$ cat src/rtl/dmem_store_buffer_if.sv
// Bus bundle between the processor data port, the store buffer and dmem.
//   slave  : the store buffer (takes processor requests, drives dmem)
//   master : the environment (processor + dmem)
// Signals:
//   cpu_mem_en, cpu_mem_wr_en, cpu_mem_addr[0:31], cpu_wr_data  processor request
//   cpu_rd_data, cpu_stall                                      processor response
//   dm_mem_en, dm_mem_wr_en, dm_mem_addr, dm_wr_data            dmem request
//   dm_rd_data                                                  dmem combinational read data
//   drain_req, sb_empty                                         flush control / status
interface dmem_store_buffer_if #(
  parameter int AW = 9,
  parameter int DW = 64
);
  logic          cpu_mem_en;
  logic          cpu_mem_wr_en;
  logic [0:31]   cpu_mem_addr;
  logic [0:DW-1] cpu_wr_data;
  logic [0:DW-1] cpu_rd_data;
  logic          cpu_stall;
  logic          dm_mem_en;
  logic          dm_mem_wr_en;
  logic [0:AW-1] dm_mem_addr;
  logic [0:DW-1] dm_wr_data;
  logic [0:DW-1] dm_rd_data;
  logic          drain_req;
  logic          sb_empty;

  modport slave (
    input  cpu_mem_en, cpu_mem_wr_en, cpu_mem_addr, cpu_wr_data, dm_rd_data, drain_req,
    output cpu_rd_data, cpu_stall, dm_mem_en, dm_mem_wr_en, dm_mem_addr, dm_wr_data, sb_empty
  );

  modport master (
    output cpu_mem_en, cpu_mem_wr_en, cpu_mem_addr, cpu_wr_data, dm_rd_data, drain_req,
    input  cpu_rd_data, cpu_stall, dm_mem_en, dm_mem_wr_en, dm_mem_addr, dm_wr_data, sb_empty
  );
endinterface

$ cat src/rtl/dmem_store_buffer.sv
// Posted-write buffer between the processor data port and the single-port dmem.
// Stores are queued in a circular FIFO and retired to dmem in cycles where the
// port is not used by an accepted access; loads get the port immediately.
// A load that hits a queued store is forwarded (STORE_FWD_EN defined) or
// stalled while the head retires (STORE_FWD_EN undefined, default build).
// Ports:
//   CLK    clock, all state on rising edge
//   RESET  synchronous, active-high; drops pending stores
//   bus    dmem_store_buffer_if.slave (processor request/response, dmem port,
//          drain_req flush input, sb_empty status)
module dmem_store_buffer #(
  parameter int DEPTH = 4,
  parameter int AW    = 9,
  parameter int DW    = 64
) (
  input  logic               CLK,
  input  logic               RESET,
  dmem_store_buffer_if.slave bus
);
  localparam int             PW   = $clog2(DEPTH);
  localparam logic [PW:0]    FULL = (PW + 1)'(DEPTH);

  logic [0:AW-1] entryAddr [DEPTH];
  logic [0:DW-1] entryData [DEPTH];
  logic [PW-1:0] wrPtr, rdPtr;
  logic [PW:0]   count;

  logic [0:AW-1] reqAddr;
  logic          isLoad, isStore, draining;
  logic          matchHit, retire, accept, stall;
  logic          dmEn, dmWr;
  logic [0:AW-1] dmAddr;
  logic [0:DW-1] dmWData, rdData;
`ifdef STORE_FWD_EN
  logic [0:DW-1] fwdData;
`endif

  // Only the word-address bits take part in compares.
  logic unusedAddrBits;
  assign unusedAddrBits = ^bus.cpu_mem_addr[0:31-AW];

  assign reqAddr  = bus.cpu_mem_addr[32-AW:31];
  assign isLoad   = bus.cpu_mem_en & ~bus.cpu_mem_wr_en;
  assign isStore  = bus.cpu_mem_en &  bus.cpu_mem_wr_en;
  assign draining = bus.drain_req && (count != '0);

  // Scan oldest to youngest so the last hit is the youngest matching store.
  always_comb begin
    matchHit = 1'b0;
`ifdef STORE_FWD_EN
    fwdData  = '0;
`endif
    for (int k = 0; k < DEPTH; k++) begin
      if (((PW + 1)'(k) < count) && (entryAddr[rdPtr + PW'(k)] == reqAddr)) begin
        matchHit = 1'b1;
`ifdef STORE_FWD_EN
        fwdData  = entryData[rdPtr + PW'(k)];
`endif
      end
    end
  end

  // Port arbitration. An accepted store owns its cycle, so the head only
  // retires when the port is otherwise free or a request is being refused.
  always_comb begin
    // NOTE: every output of this block gets a default first, so no path leaves
    // a variable unassigned and no latch is inferred.
    retire  = 1'b0;
    accept  = 1'b0;
    stall   = 1'b0;
    dmEn    = 1'b0;
    dmWr    = 1'b0;
    dmAddr  = '0;
    dmWData = '0;
    rdData  = '0;
    if (RESET) begin
      // outputs held at their reset values
    end else if (draining) begin
      retire = 1'b1;
      stall  = bus.cpu_mem_en;
    end else if (isLoad && !matchHit) begin
      dmEn   = 1'b1;
      dmAddr = reqAddr;
      rdData = bus.dm_rd_data;
    end else if (isLoad) begin
`ifdef STORE_FWD_EN
      rdData = fwdData;
`else
      stall  = 1'b1;
`endif
      retire = 1'b1;
    end else if (isStore && (count < FULL)) begin
      accept = 1'b1;
    end else begin
      retire = (count != '0);
      stall  = isStore;
    end
    if (retire) begin
      dmEn    = 1'b1;
      dmWr    = 1'b1;
      dmAddr  = entryAddr[rdPtr];
      dmWData = entryData[rdPtr];
    end
  end

  // NOTE: sequential state is updated with non-blocking assignments only, so
  // every reader in the same edge sees the pre-edge value.
  always_ff @(posedge CLK) begin
    if (RESET) begin
      wrPtr <= '0;
      rdPtr <= '0;
      count <= '0;
    end else begin
      if (accept) wrPtr <= wrPtr + 1'b1;
      if (retire) rdPtr <= rdPtr + 1'b1;
      count <= count + {{PW{1'b0}}, accept} - {{PW{1'b0}}, retire};
    end
  end

  // NOTE: entry storage has no reset; count gates validity, so clearing the
  // array would only add reset fan-out.
  always_ff @(posedge CLK) begin
    if (!RESET && accept) begin
      entryAddr[wrPtr] <= reqAddr;
      entryData[wrPtr] <= bus.cpu_wr_data;
    end
  end

  assign bus.cpu_rd_data  = rdData;
  assign bus.cpu_stall    = stall;
  assign bus.dm_mem_en    = dmEn;
  assign bus.dm_mem_wr_en = dmWr;
  assign bus.dm_mem_addr  = dmAddr;
  assign bus.dm_wr_data   = dmWData;
  assign bus.sb_empty     = (count == '0);
endmodule
$ cat src/flat_wrapper.sv
// flat-port wrapper written by rule: the top's interface ports become plain ports
module dmem_store_buffer_flat 
#(
  parameter int DEPTH = 4,
  parameter int AW    = 9,
  parameter int DW    = 64
)
  (CLK, RESET, bus_cpu_mem_en, bus_cpu_mem_wr_en, bus_cpu_mem_addr, bus_cpu_wr_data, bus_dm_rd_data, bus_drain_req, bus_cpu_rd_data, bus_cpu_stall, bus_dm_mem_en, bus_dm_mem_wr_en, bus_dm_mem_addr, bus_dm_wr_data, bus_sb_empty);
  dmem_store_buffer_if #(.AW(AW), .DW(DW)) bus_i ();
  input  logic CLK;
  input  logic RESET;
  input wire logic [$bits(bus_i.cpu_mem_en)-1:0] bus_cpu_mem_en;
  input wire logic [$bits(bus_i.cpu_mem_wr_en)-1:0] bus_cpu_mem_wr_en;
  input wire logic [$bits(bus_i.cpu_mem_addr)-1:0] bus_cpu_mem_addr;
  input wire logic [$bits(bus_i.cpu_wr_data)-1:0] bus_cpu_wr_data;
  input wire logic [$bits(bus_i.dm_rd_data)-1:0] bus_dm_rd_data;
  input wire logic [$bits(bus_i.drain_req)-1:0] bus_drain_req;
  output wire logic [$bits(bus_i.cpu_rd_data)-1:0] bus_cpu_rd_data;
  output wire logic [$bits(bus_i.cpu_stall)-1:0] bus_cpu_stall;
  output wire logic [$bits(bus_i.dm_mem_en)-1:0] bus_dm_mem_en;
  output wire logic [$bits(bus_i.dm_mem_wr_en)-1:0] bus_dm_mem_wr_en;
  output wire logic [$bits(bus_i.dm_mem_addr)-1:0] bus_dm_mem_addr;
  output wire logic [$bits(bus_i.dm_wr_data)-1:0] bus_dm_wr_data;
  output wire logic [$bits(bus_i.sb_empty)-1:0] bus_sb_empty;
  assign bus_i.cpu_mem_en = bus_cpu_mem_en;
  assign bus_i.cpu_mem_wr_en = bus_cpu_mem_wr_en;
  assign bus_i.cpu_mem_addr = bus_cpu_mem_addr;
  assign bus_i.cpu_wr_data = bus_cpu_wr_data;
  assign bus_i.dm_rd_data = bus_dm_rd_data;
  assign bus_i.drain_req = bus_drain_req;
  assign bus_cpu_rd_data = bus_i.cpu_rd_data;
  assign bus_cpu_stall = bus_i.cpu_stall;
  assign bus_dm_mem_en = bus_i.dm_mem_en;
  assign bus_dm_mem_wr_en = bus_i.dm_mem_wr_en;
  assign bus_dm_mem_addr = bus_i.dm_mem_addr;
  assign bus_dm_wr_data = bus_i.dm_wr_data;
  assign bus_sb_empty = bus_i.sb_empty;
  dmem_store_buffer #(.DEPTH(DEPTH), .AW(AW), .DW(DW)) u_core (.CLK(CLK), .RESET(RESET), .bus(bus_i));
endmodule
$ cat config.mk
export PLATFORM = ihp-sg13g2
export DESIGN_NAME = dmem_store_buffer_flat
export DESIGN_NICKNAME = d
export VERILOG_FILES = /design/src/rtl/dmem_store_buffer_if.sv /design/src/rtl/dmem_store_buffer.sv /design/src/flat_wrapper.sv
export SDC_FILE = /design/constraint.sdc
export NUM_CORES = 1
export LEC_CHECK = 0
export ABC_AREA = 1
export BUFFER_PORTS_ARGS = -buffer_cell sg13g2_buf_4
export CAP_MARGIN = 40
export CORE_MARGIN = 22
export CORE_UTILIZATION = 40
export CTS_CLUSTER_SIZE = 5
export DETAILED_ROUTE_END_ITERATION = 12
export PLACE_DENSITY = 0.71
export SETUP_SLACK_MARGIN = 0.3
export SLEW_MARGIN = 25
export SYNTH_ARGS = -nofsm -noshare
export SYNTH_HDL_FRONTEND = slang
export SYNTH_SLANG_ARGS = --single-unit
export TNS_END_PERCENT = 30
$ cat constraint.sdc
create_clock -name CLK -period 4.32 [get_ports CLK]
set_input_delay 0.648 -clock CLK [delete_from_list [all_inputs] [get_ports CLK]]
set_output_delay 0.648 -clock CLK [all_outputs]
set_load 0.01 [all_outputs]
==> results.yml, run 1 <==
run_status:
  status: "finished, violations left"
  violations: "max-fanout violations"
clock_network:
  cts_tree: "done"
  postCtsHoldBufs: 0
  cts_buffer_depth: 3
  insertion_delay_ps: 400
  htree_levels: 4
  cts.sinks: 301
  clkTransAtPathRegs_ps: 20
  cts_made_buffers: 78
  cts_root_buf: "buf_8"
setup_path:
  crit_fanout: 8
  reg2reg_from: "u_core.rdPtr[0]"
  path_class: "flop to primary output"
  required_ps: 3670
  cp_data_arrival_time_ps: 3110
  endpoint_kind: "primary output"
  cp-start-kind: "flop"
  startpoint: "u_core.rdPtr[0]"
die:
  tap_cells: 0
  placementRows: 70
  core_area_um2: 70620
  die_width_um: 311.3
  start_util_pct: 40.48
  design.die.area_um2: 96910
  ios: 306
  chipHeight_um: 311.3
timing:
  rsz0062_at_grt: "false"
  fin_hold_ws_ps: 286.0
  fin_worst_skew_ps: 9.587
  fmax_mhz: 265.9
  finalHoldViolCount: 0
  relSlewSlack_pct: 70.52
  finalSetupViolations: 0
  drv_fanout: 1
  setup_slack_ps: 559.5
  period_minus_slack_ps: 3761
  worstMarginPinSlew_ps: 739.2
  tns_ps: 0
  period_share_pct: 87.05
  report.final.slew_viol_count: 0
routing:
  num_vias: 15010
  drt-pass1-iter-count: 4
  wl_metal2_mm: 33.41
  post_drt_wl_per_cell_um: 24.46
  drt_wl_total_mm: 65.54
  metal3_length_mm: 30.49
  drt_iter0_drc: 920
  metal4_length_mm: 1.605
  ant_nets: 0
  vias_per_cell: 5.604
  drc_errors: 0
logic_synthesis:
  yosys_register_bits: 301
  yosysUniqueCellTypes: 27
  synthCells: 1954
  syn-cell-area_um2: 28580
  synth_seq_area_share_pct: 51.59
  yosys_warnings: 1
  avgSynthCellArea_um2: 14.63
pwr:
  clkPwrFrac_pct: 37.5
  power.leakage_nw: 2267
  switching_share_pct: 22.53
  switchingPower_mw: 2.273
  seqPwrFrac_pct: 45.8
  max-vdd-ir-drop_uv: 11750
  pwr-share-comb_pct: 16.7
  internal-power_mw: 7.817
  power.density_nw_per_um2: 260.8
global_routing:
  antenna_found_initial: 0
  grt_pass1_wl_mm: 101.9
  gr-total-overflow: 0
  grt_pass1_vias: 15050
  grt_max_degree: 17
  grt_usage_pct: 8.743
final_layout:
  diodes: 0
  area_growth_pct: 35.42
  layout_commonest_cell: "nand2_1"
  layout-drive-gt1-share_pct: 14.59
  mostFrequentLayoutCells: "nand2_1 (641), o21ai_1 (315), dfrbpq_1 (301), tiehi (301), buf_4 (283)"
  nFillCells: 3890
  fin_nets: 2841
placed_design:
  hpwl_mm: 51.71
  gp_congestion: 0.6300
  dp_slack_ps: 764.2
  numPortBuffers: 282
worst_hold_path:
  hp-start: "u_core.entryData[2][36]"
  hp-class: "flop to flop"
run:
  cap_violations: 0
-- final timing paths --
check / endpoint / slack, ps / depth (start not counted)
worst max-delay path: bus_dm_wr_data[56] / 560 / 23
worst min-delay path: u_core.entryData[2][36] / 290 / 2
worst max register to register: u_core.count[2] / 1650 / 25
worst min register to register: u_core.entryData[2][36] / 290 / 2
-- kinds of logic after synthesis --
group / after synthesis / synth area share, %
buffers and inverters: 267 / 7.167
flip-flops: 301 / 51.59
AND/OR/NAND/NOR: 845 / 22.61
XOR/XNOR: 12 / 0.6094
other: 1 / 0.02539
AO/OA/AOI/OAI: 528 / 18.00
-- worst max-delay path, cell delays in order, from the launching register on --
cell	delay (ps)
dfrbpq_1	250
buf_4	170
buf_1	160
buf_2	160
buf_2	130
nand2_1	60
o21ai_1	80
nand2_1	100
nand2_1	50
nand2_1	50
nand2_1	40
nand2_1	50
nor2_1	120
nor2b_2	130
nor2_1	40
nand3_1	90
nand2_2	70
nand2_2	90
nand2_2	80
buf_8	100
buf_2	150
buf_2	140
a221oi_1	210
buf_4	190
-- metrics by stage --
| step | std cells | area, um^2 | total power [mW] | utilization [%] |
|---|---|---|---|---|
| finish | 2679 | 38700 | 10.09 | 54.81 |
| CTS | 2678 | 38670 | 10.11 | 54.76 |
| global route | 2679 | 38700 | 10.48 | 54.81 |
| floorplan | 2254 | 30760 | 5.731 | - |
| detailed placement | 2595 | 34990 | 6.304 | 49.54 |
| global placement | 2595 | 34990 | 6.253 | 49.54 |
-- per-layer routing --
layer   vias up  GRT usage, %  share of wire [%]
Metal4        5       0.01317                2.4
Metal1     7832             -                  -
Metal5        -             0              0.041
Metal3      304         14.78                 47
Metal2     6872         20.75                 51
-- synthesized netlist by cell type, drive strengths merged --
| library cell | instances | share of area [%] |
|---|---|---|
| dfrbpq | 301 | 52 |
| xor2 | 1 | 0.051 |
| nand2 | 650 | 17 |
| nand4 | 1 | 0.038 |
| a221oi | 64 | 3.3 |
| and2 | 2 | 0.063 |
| xnor2 | 11 | 0.56 |
| nand3 | 57 | 1.8 |
| o21ai | 315 | 10 |
| a21oi | 149 | 4.7 |
| nor2b | 71 | 2.3 |
| nor3 | 3 | 0.095 |
| nor2 | 40 | 1.0 |
| inv | 115 | 2.3 |
| nand2b | 21 | 0.67 |
| tiehi | 1 | 0.025 |
| buf | 152 | 4.9 |
-- flip-flops by register name (all words and copies together) (netlist names), named ones only --
name	flops
u_core.entryAddr	36
u_core.rdPtr	2
u_core.entryData	256
u_core.count	3
u_core.wrPtr	2
-- cell type report --
class	count	area, um^2	share of cell area (%)
Sequential cell	301	14750	38.10
Multi-Input combinational cell	1385	11780	30.44
Timing Repair Buffer	494	5668	14.64
Clock buffer	82	3676	9.497
Tie cell	301	2185	5.644
Inverter	115	644.1	1.664
Clock inverter	1	5.443	0.01406
-- repair_timing --
action,CTS,global route
setup buffers,0,1
setup endpoints to repair,0,47
resized for setup,0,6
-- power by group through the flow --
stage	Sequential [mW]	Clock (mW)	Combinational (mW)
finish	4.63	3.78	1.68
CTS	4.63	3.82	1.67
detailed placement	4.65	0	1.65
global route	4.66	3.94	1.88
floorplan	4.58	0	1.15
global placement	4.63	0	1.62
Note: power is estimated with default switching activity, not from simulation.
==> inputs of run 2 (changes only) <==
- ABC_AREA: 1 -> 0
- CORE_UTILIZATION: 40 -> 45
- PLACE_DENSITY: 0.71 -> 0.78
==> run 2 against run 1 <==
Against the previous run: the flow still finishes with violations (max-fanout violations); area after synthesis decreased by 3.3%; global-route usage is 0.22 points lower; register-to-register slack gained 270 ps; setup slack improved by 78 ps; final area decreased by 3.5%; critical endpoint is now bus_dm_wr_data[38].
==> results.yml, run 2 <==
pwr:
  power.density_nw_per_um2: 287.6
  max-vdd-ir-drop_uv: 3924
  total_power_mw: 10.74
  power.leakage_nw: 1807
setup_path:
  cpPeakStageDelay_ps: 390
  endpoint_kind: "primary output"
  path_class: "flop to primary output"
  endpoint: "bus_dm_wr_data[38]"
  r2r_slack_ps: 1920
  required_ps: 3670
  path_cells: "buf_2 > mux4_1 > xor2_1 > nor4_1 > a22oi_1 > a21o_1 > a21oi_2 > buf_1 > buf_1 > and2_1 > buf_4"
  slowest_stage: "dfrbpq_1"
  reg2reg_from: "u_core.count[1]"
  cp-start-kind: "flop"
  cp_data_arrival_time_ps: 3030
  rr_endpoint: "u_core.entryData[2][59]"
  r2r_cells: 10
  crit_top_cell: "buf_1"
  crit_fanout: 8
run_status:
  violations: "max-fanout violations"
  status: "finished, violations left"
logic_synthesis:
  synth.top_cells.by_area: "dfrbpq_1 (53%), mux2_1 (20%), mux4_1 (12%)"
  ys_top_cells_by_count: "mux2_1 (304), dfrbpq_1 (301), and2_1 (139), mux4_1 (88), buf_1 (40)"
  synth_top_area_cell: "dfrbpq_1"
  synth_comb_area_leader: "multiplexers"
  synthCells: 1083
  synth_compound_area_share_pct: 1.621
  avgSynthCellArea_um2: 25.52
  synth.area.mux_share_pct: 32.09
  syn-cell-area_um2: 27640
  yosys_warnings: 1
  synth_seq_area_share_pct: 53.36
  yosys_most_used_dff: "dfrbpq_1"
  synth-simple-area-share_pct: 6.822
  netlist.area_leader.share_pct: 53.36
  yosysUniqueCellTypes: 32
  yosys_register_bits: 301
  yosysMostFrequentCell: "mux2_1"
  synth_xor_area_share_pct: 2.048
final_layout:
  seq_area_um2: 14750
  largest_reg_flops: 256
  layout-drive-gt1-share_pct: 20.80
  fin_nets: 1931
  area_growth_pct: 35.17
  mostFrequentLayoutCells: "mux2_1 (304), dfrbpq_1 (301), tiehi (301)"
  multi_input_area_um2: 11770
  nFillCells: 2824
  diodes: 0
  layout_commonest_cell: "mux2_1"
  top_regs: "u_core.entryData x256, u_core.entryAddr x36, u_core.count x3"
  largest-register: "u_core.entryData"
die:
  core_area_um2: 60860
  tap_cells: 0
  chipHeight_um: 291.8
  design.die.area_um2: 85160
  ios: 306
  placementRows: 65
  start_util_pct: 45.41
  die_width_um: 291.8
clock_network:
  cts.sinks: 301
  htree_levels: 4
  postCtsHoldBufs: 0
  cts_root_buf: "buf_8"
  cts_setup_buffers: 0
  cts_buffer_depth: 3
  cts_resized: 0
  cts_tree: "done"
  cts_made_buffers: 78
  clkTransAtPathRegs_ps: 20
  insertion_delay_ps: 380
timing:
  finalSetupViolations: 0
  report.final.slew_viol_count: 0
  rsz0062_at_grt: "false"
  fmax_mhz: 271.5
  tns_ps: 0
  period_minus_slack_ps: 3683
  worstMarginPinSlew_ps: 711.2
  period_share_pct: 85.25
  drv_fanout: 1
  fin_worst_skew_ps: 4.887
  finalHoldViolCount: 0
  relSlewSlack_pct: 71.64
routing:
  drc_errors: 0
  drt_iter0_drc: 353
  vias_per_cell: 5.654
  num_vias: 10000
  ant_nets: 0
  drt_wl_total_mm: 56.26
  drt-pass1-iter-count: 4
  post_drt_wl_per_cell_um: 31.81
global_routing:
  gr-total-overflow: 0
  antenna_found_initial: 0
  grt_pass1_vias: 11110
  grt_usage_pct: 8.525
  grt_max_degree: 17
  grt_pass1_wl_mm: 84.54
run:
  cap_violations: 0
placed_design:
  numPortBuffers: 282
  hpwl_mm: 43.99
  gp_congestion: 0.6441
worst_hold_path:
  hp-class: "flop to flop"
run 2: cell count changes in the layout (fill, tap and decap cells not counted), moves of 102 or more:
cell,delta
nand2_1,-628
mux2_1,+304
o21ai_1,-301
and2_1,+137
a21oi_1,-135
inv_1,-102
run 2: per-stage QoR:
stage | hold slack [ps] | util [%] | instance area, um^2 | setup WS [ps] | cells
CTS | 312.9 | 61.38 | 37350 | 509.3 | 1769
global route | 320.9 | 61.38 | 37350 | 323.5 | 1769
detailed placement | 305.3 | 55.33 | 33670 | 943.9 | 1686
global placement | 298.3 | 55.33 | 33670 | 959.1 | 1686
finish | 310.6 | 61.38 | 37350 | 637.3 | 1769
floorplan | 281.6 | - | 29810 | 1724 | 1383
run 2: area by class of cell:
type | instances | share of cell area [%]
Sequential cell | 301 | 39.47
Multi-Input combinational cell | 679 | 31.50
Clock inverter | 1 | 0.01457
Tie cell | 301 | 5.848
Timing Repair Buffer | 396 | 13.19
Inverter | 9 | 0.1311
Clock buffer | 82 | 9.841
run 2: metal layers:
metal | wire (um) | GRT usage [%] | vias up
Metal1 | - | - | 5329
Metal3 | 24950 | 13.51 | 100
Metal4 | 803 | 0 | 0
Metal5 | 0 | 0 | -
Metal2 | 30510 | 21.42 | 4573
run 2: how the worst min path moves through the flow:
stage	to	slack [ps]	startpoint	cells after the start
finish	u_core.entryAddr[2][7]	310	u_core.entryAddr[2][7]	2
global placement	u_core.entryAddr[3][5]	300	u_core.entryAddr[3][5]	2
CTS	u_core.entryAddr[2][7]	310	u_core.entryAddr[2][7]	2
global route	u_core.entryData[0][14]	320	u_core.entryData[0][14]	1
floorplan	u_core.entryAddr[1][5]	280	u_core.entryAddr[1][5]	2
detailed placement	u_core.entryAddr[2][0]	310	u_core.entryAddr[2][0]	2
run 2: logic make-up after synthesis:
kind of cell / count (synthesis)
mux: 392
flops: 301
simple gates: 205
buf+inv: 102
compound gates: 43
xor+xnor: 39
other cells: 1
run 2: where the power goes:
group	internal, mW	switching, mW
combinational	1.39	0.801
clock	2.71	1.05
sequential	4.55	0.242
run 2: critical path: cells and delay by family, from the launching register on:
| family | cells | cell delay (ps) |
|---|---|---|
| simple gates | 2 | 310 |
| flops | 1 | 390 |
| buf+inv | 4 | 930 |
| compound gates | 3 | 580 |
| mux | 1 | 320 |
| xor+xnor | 1 | 120 |
==> inputs of run 3 (changes only) <==
- ABC_AREA: 0 -> 1
==> run 3 against run 2 <==
Against the previous run: the flow still finishes with violations (max-fanout violations); sequential cell count stayed put; power is 6.2% lower; register-to-register slack worse by 180 ps; setup slack better by 10 ps; maximum frequency is 0.28% higher; critical path type unchanged; critical endpoint is now bus_dm_wr_data[34]; largest cell class unchanged.
==> results.yml, run 3 (synthesis gave the netlist of run 1 again) <==
clock_network:
  insertion_delay_ps: 390
  cts_buffer_depth: 3
  cts.sinks: 301
  htree_levels: 4
  cts_root_buf: "buf_8"
  cts_made_buffers: 78
  cts_tree: "done"
  postCtsHoldBufs: 0
  clkTransAtPathRegs_ps: 20
routing:
  post_drt_wl_per_cell_um: 25.10
  vias_per_cell: 5.690
  drt-pass1-iter-count: 5
  num_vias: 15230
  drt_iter0_drc: 837
  drt_wl_total_mm: 67.16
  drc_errors: 0
  ant_nets: 0
final_layout:
  largest-register: "u_core.entryData"
  area_growth_pct: 35.26
  layout-drive-gt1-share_pct: 14.42
  fin_nets: 2838
  top_regs: "u_core.entryData x256, u_core.entryAddr x36, u_core.count x3"
  mostFrequentLayoutCells: "nand2_1 (641), o21ai_1 (315), dfrbpq_1 (301), tiehi (301), buf_4 (283)"
  diodes: 0
  layout_commonest_cell: "nand2_1"
  largest_reg_flops: 256
timing:
  report.final.slew_viol_count: 0
  setup_slack_ps: 647.7
  drv_fanout: 1
  worstMarginPinSlew_ps: 453.3
  finalSetupViolations: 0
  relSlewSlack_pct: 81.92
  period_share_pct: 85.01
  fmax_mhz: 272.3
  fin_worst_skew_ps: 18.59
  rsz0062_at_grt: "false"
  tns_ps: 0
  period_minus_slack_ps: 3672
  finalHoldViolCount: 0
global_routing:
  grt_pass1_vias: 15190
  grt_max_degree: 17
  antenna_found_initial: 0
  grt_pass1_wl_mm: 104.1
  grt_usage_pct: 9.844
  gr-total-overflow: 0
placed_design:
  gp_congestion: 0.6635
  hpwl_mm: 52.98
  numPortBuffers: 282
  dp_slack_ps: 727.1
setup_path:
  rr_endpoint: "u_core.count[2]"
  path_class: "flop to primary output"
  cp-start-kind: "flop"
  cp_data_arrival_time_ps: 3020
  endpoint_kind: "primary output"
  required_ps: 3670
  startpoint: "u_core.rdPtr[0]"
  crit_fanout: 8
  r2r_slack_ps: 1740
  endpoint: "bus_dm_wr_data[34]"
  reg2reg_from: "u_core.rdPtr[0]"
  r2r_cells: 23
die:
  core_area_um2: 62750
  chipHeight_um: 296.0
  tap_cells: 0
  ios: 306
  design.die.area_um2: 87630
  die_width_um: 296.0
  placementRows: 66
  start_util_pct: 45.55
worst_hold_path:
  hp-class: "flop to flop"
  hp-start: "u_core.entryData[0][46]"
run_status:
  violations: "max-fanout violations"
  status: "finished, violations left"
pwr:
  total_power_mw: 10.07
  power.density_nw_per_um2: 260.6
  max-vdd-ir-drop_uv: 14300
  power.leakage_nw: 1789
run:
  cap_violations: 0
[run 3: cell count changes in the layout (fill, tap and decap cells not counted), moves of 94 or more]
cell,previous run,this run
a21oi_1,13,148
and2_1,139,2
buf_1,111,205
inv_1,10,112
mux2_1,304,0
nand2_1,13,641
o21ai_1,14,315
[run 3: area by class of cell]
type	count	area, um^2
repair buffers	491	5623
fillers	3227	24090
multi-input cells	1385	11780
clock buffers	82	3676
tie cells	301	2185
clock inverters	1	5.443
flip-flops and latches	301	14750
inverters	115	644.1
[run 3: critical path: stages (launching register included)]
cell and delay, ps:
dfrbpq_1 210, buf_1 200, xor2_1 290, buf_1 250
buf_1 130, nand2b_1 60, o21ai_1 50, xnor2_1 90
nor2_1 120, nand3_1 100, nand3_1 110, nand2_2 60
nand2_2 90, nand2_2 100, buf_2 180, buf_1 200
a221oi_1 200, buf_4 170
[run 3: worst min-delay path by stage]
stage | slack [ps] | depth (start not counted) | end
2_1_floorplan | 270 | 2 | u_core.entryAddr[0][5]
6_report | 290 | 2 | u_core.entryData[0][46]
4_1_cts | 290 | 2 | u_core.entryData[0][23]
3_5_place_dp | 280 | 2 | u_core.entryData[2][47]
5_1_grt | 290 | 2 | u_core.entryData[3][48]
3_3_place_gp | 280 | 2 | u_core.entryData[2][2]
[run 3: stage by stage]
step	hold WS, ps	instance area, um^2	cells	utilization, %
final	287.0	38660	2676	61.61
after global routing	294.8	38660	2676	61.61
after CTS	288.1	38640	2674	61.58
after detailed placement	280.8	34960	2591	55.71
after global placement	277.3	34960	2591	55.71
after floorplan	267.9	30760	2254	-
[run 3: per-layer routing]
layer	track usage, %	vias to the layer above	wire length, um
Metal4	0.2339	2	2600
Metal3	15.95	406	30390
Metal2	24.04	7005	34170
Metal1	-	7814	-
Metal5	0	-	2
[run 3: timing repair]
item                                   in CTS  in global routing
endpoints found under the hold margin       0                  0
resized for setup                           1                  2
pin swaps                                   0                  1
setup buffers                               0                  2
setup endpoints to repair                   1                 54
[run 3: where the power goes]
part | internal, mW | total (mW) | switching (mW)
Clock | 2.71 | 3.77 | 1.05
Sequential | 4.44 | 4.63 | 0.190
Combinational | 0.657 | 1.68 | 1.02
Total | 7.81 | 10.1 | 2.26
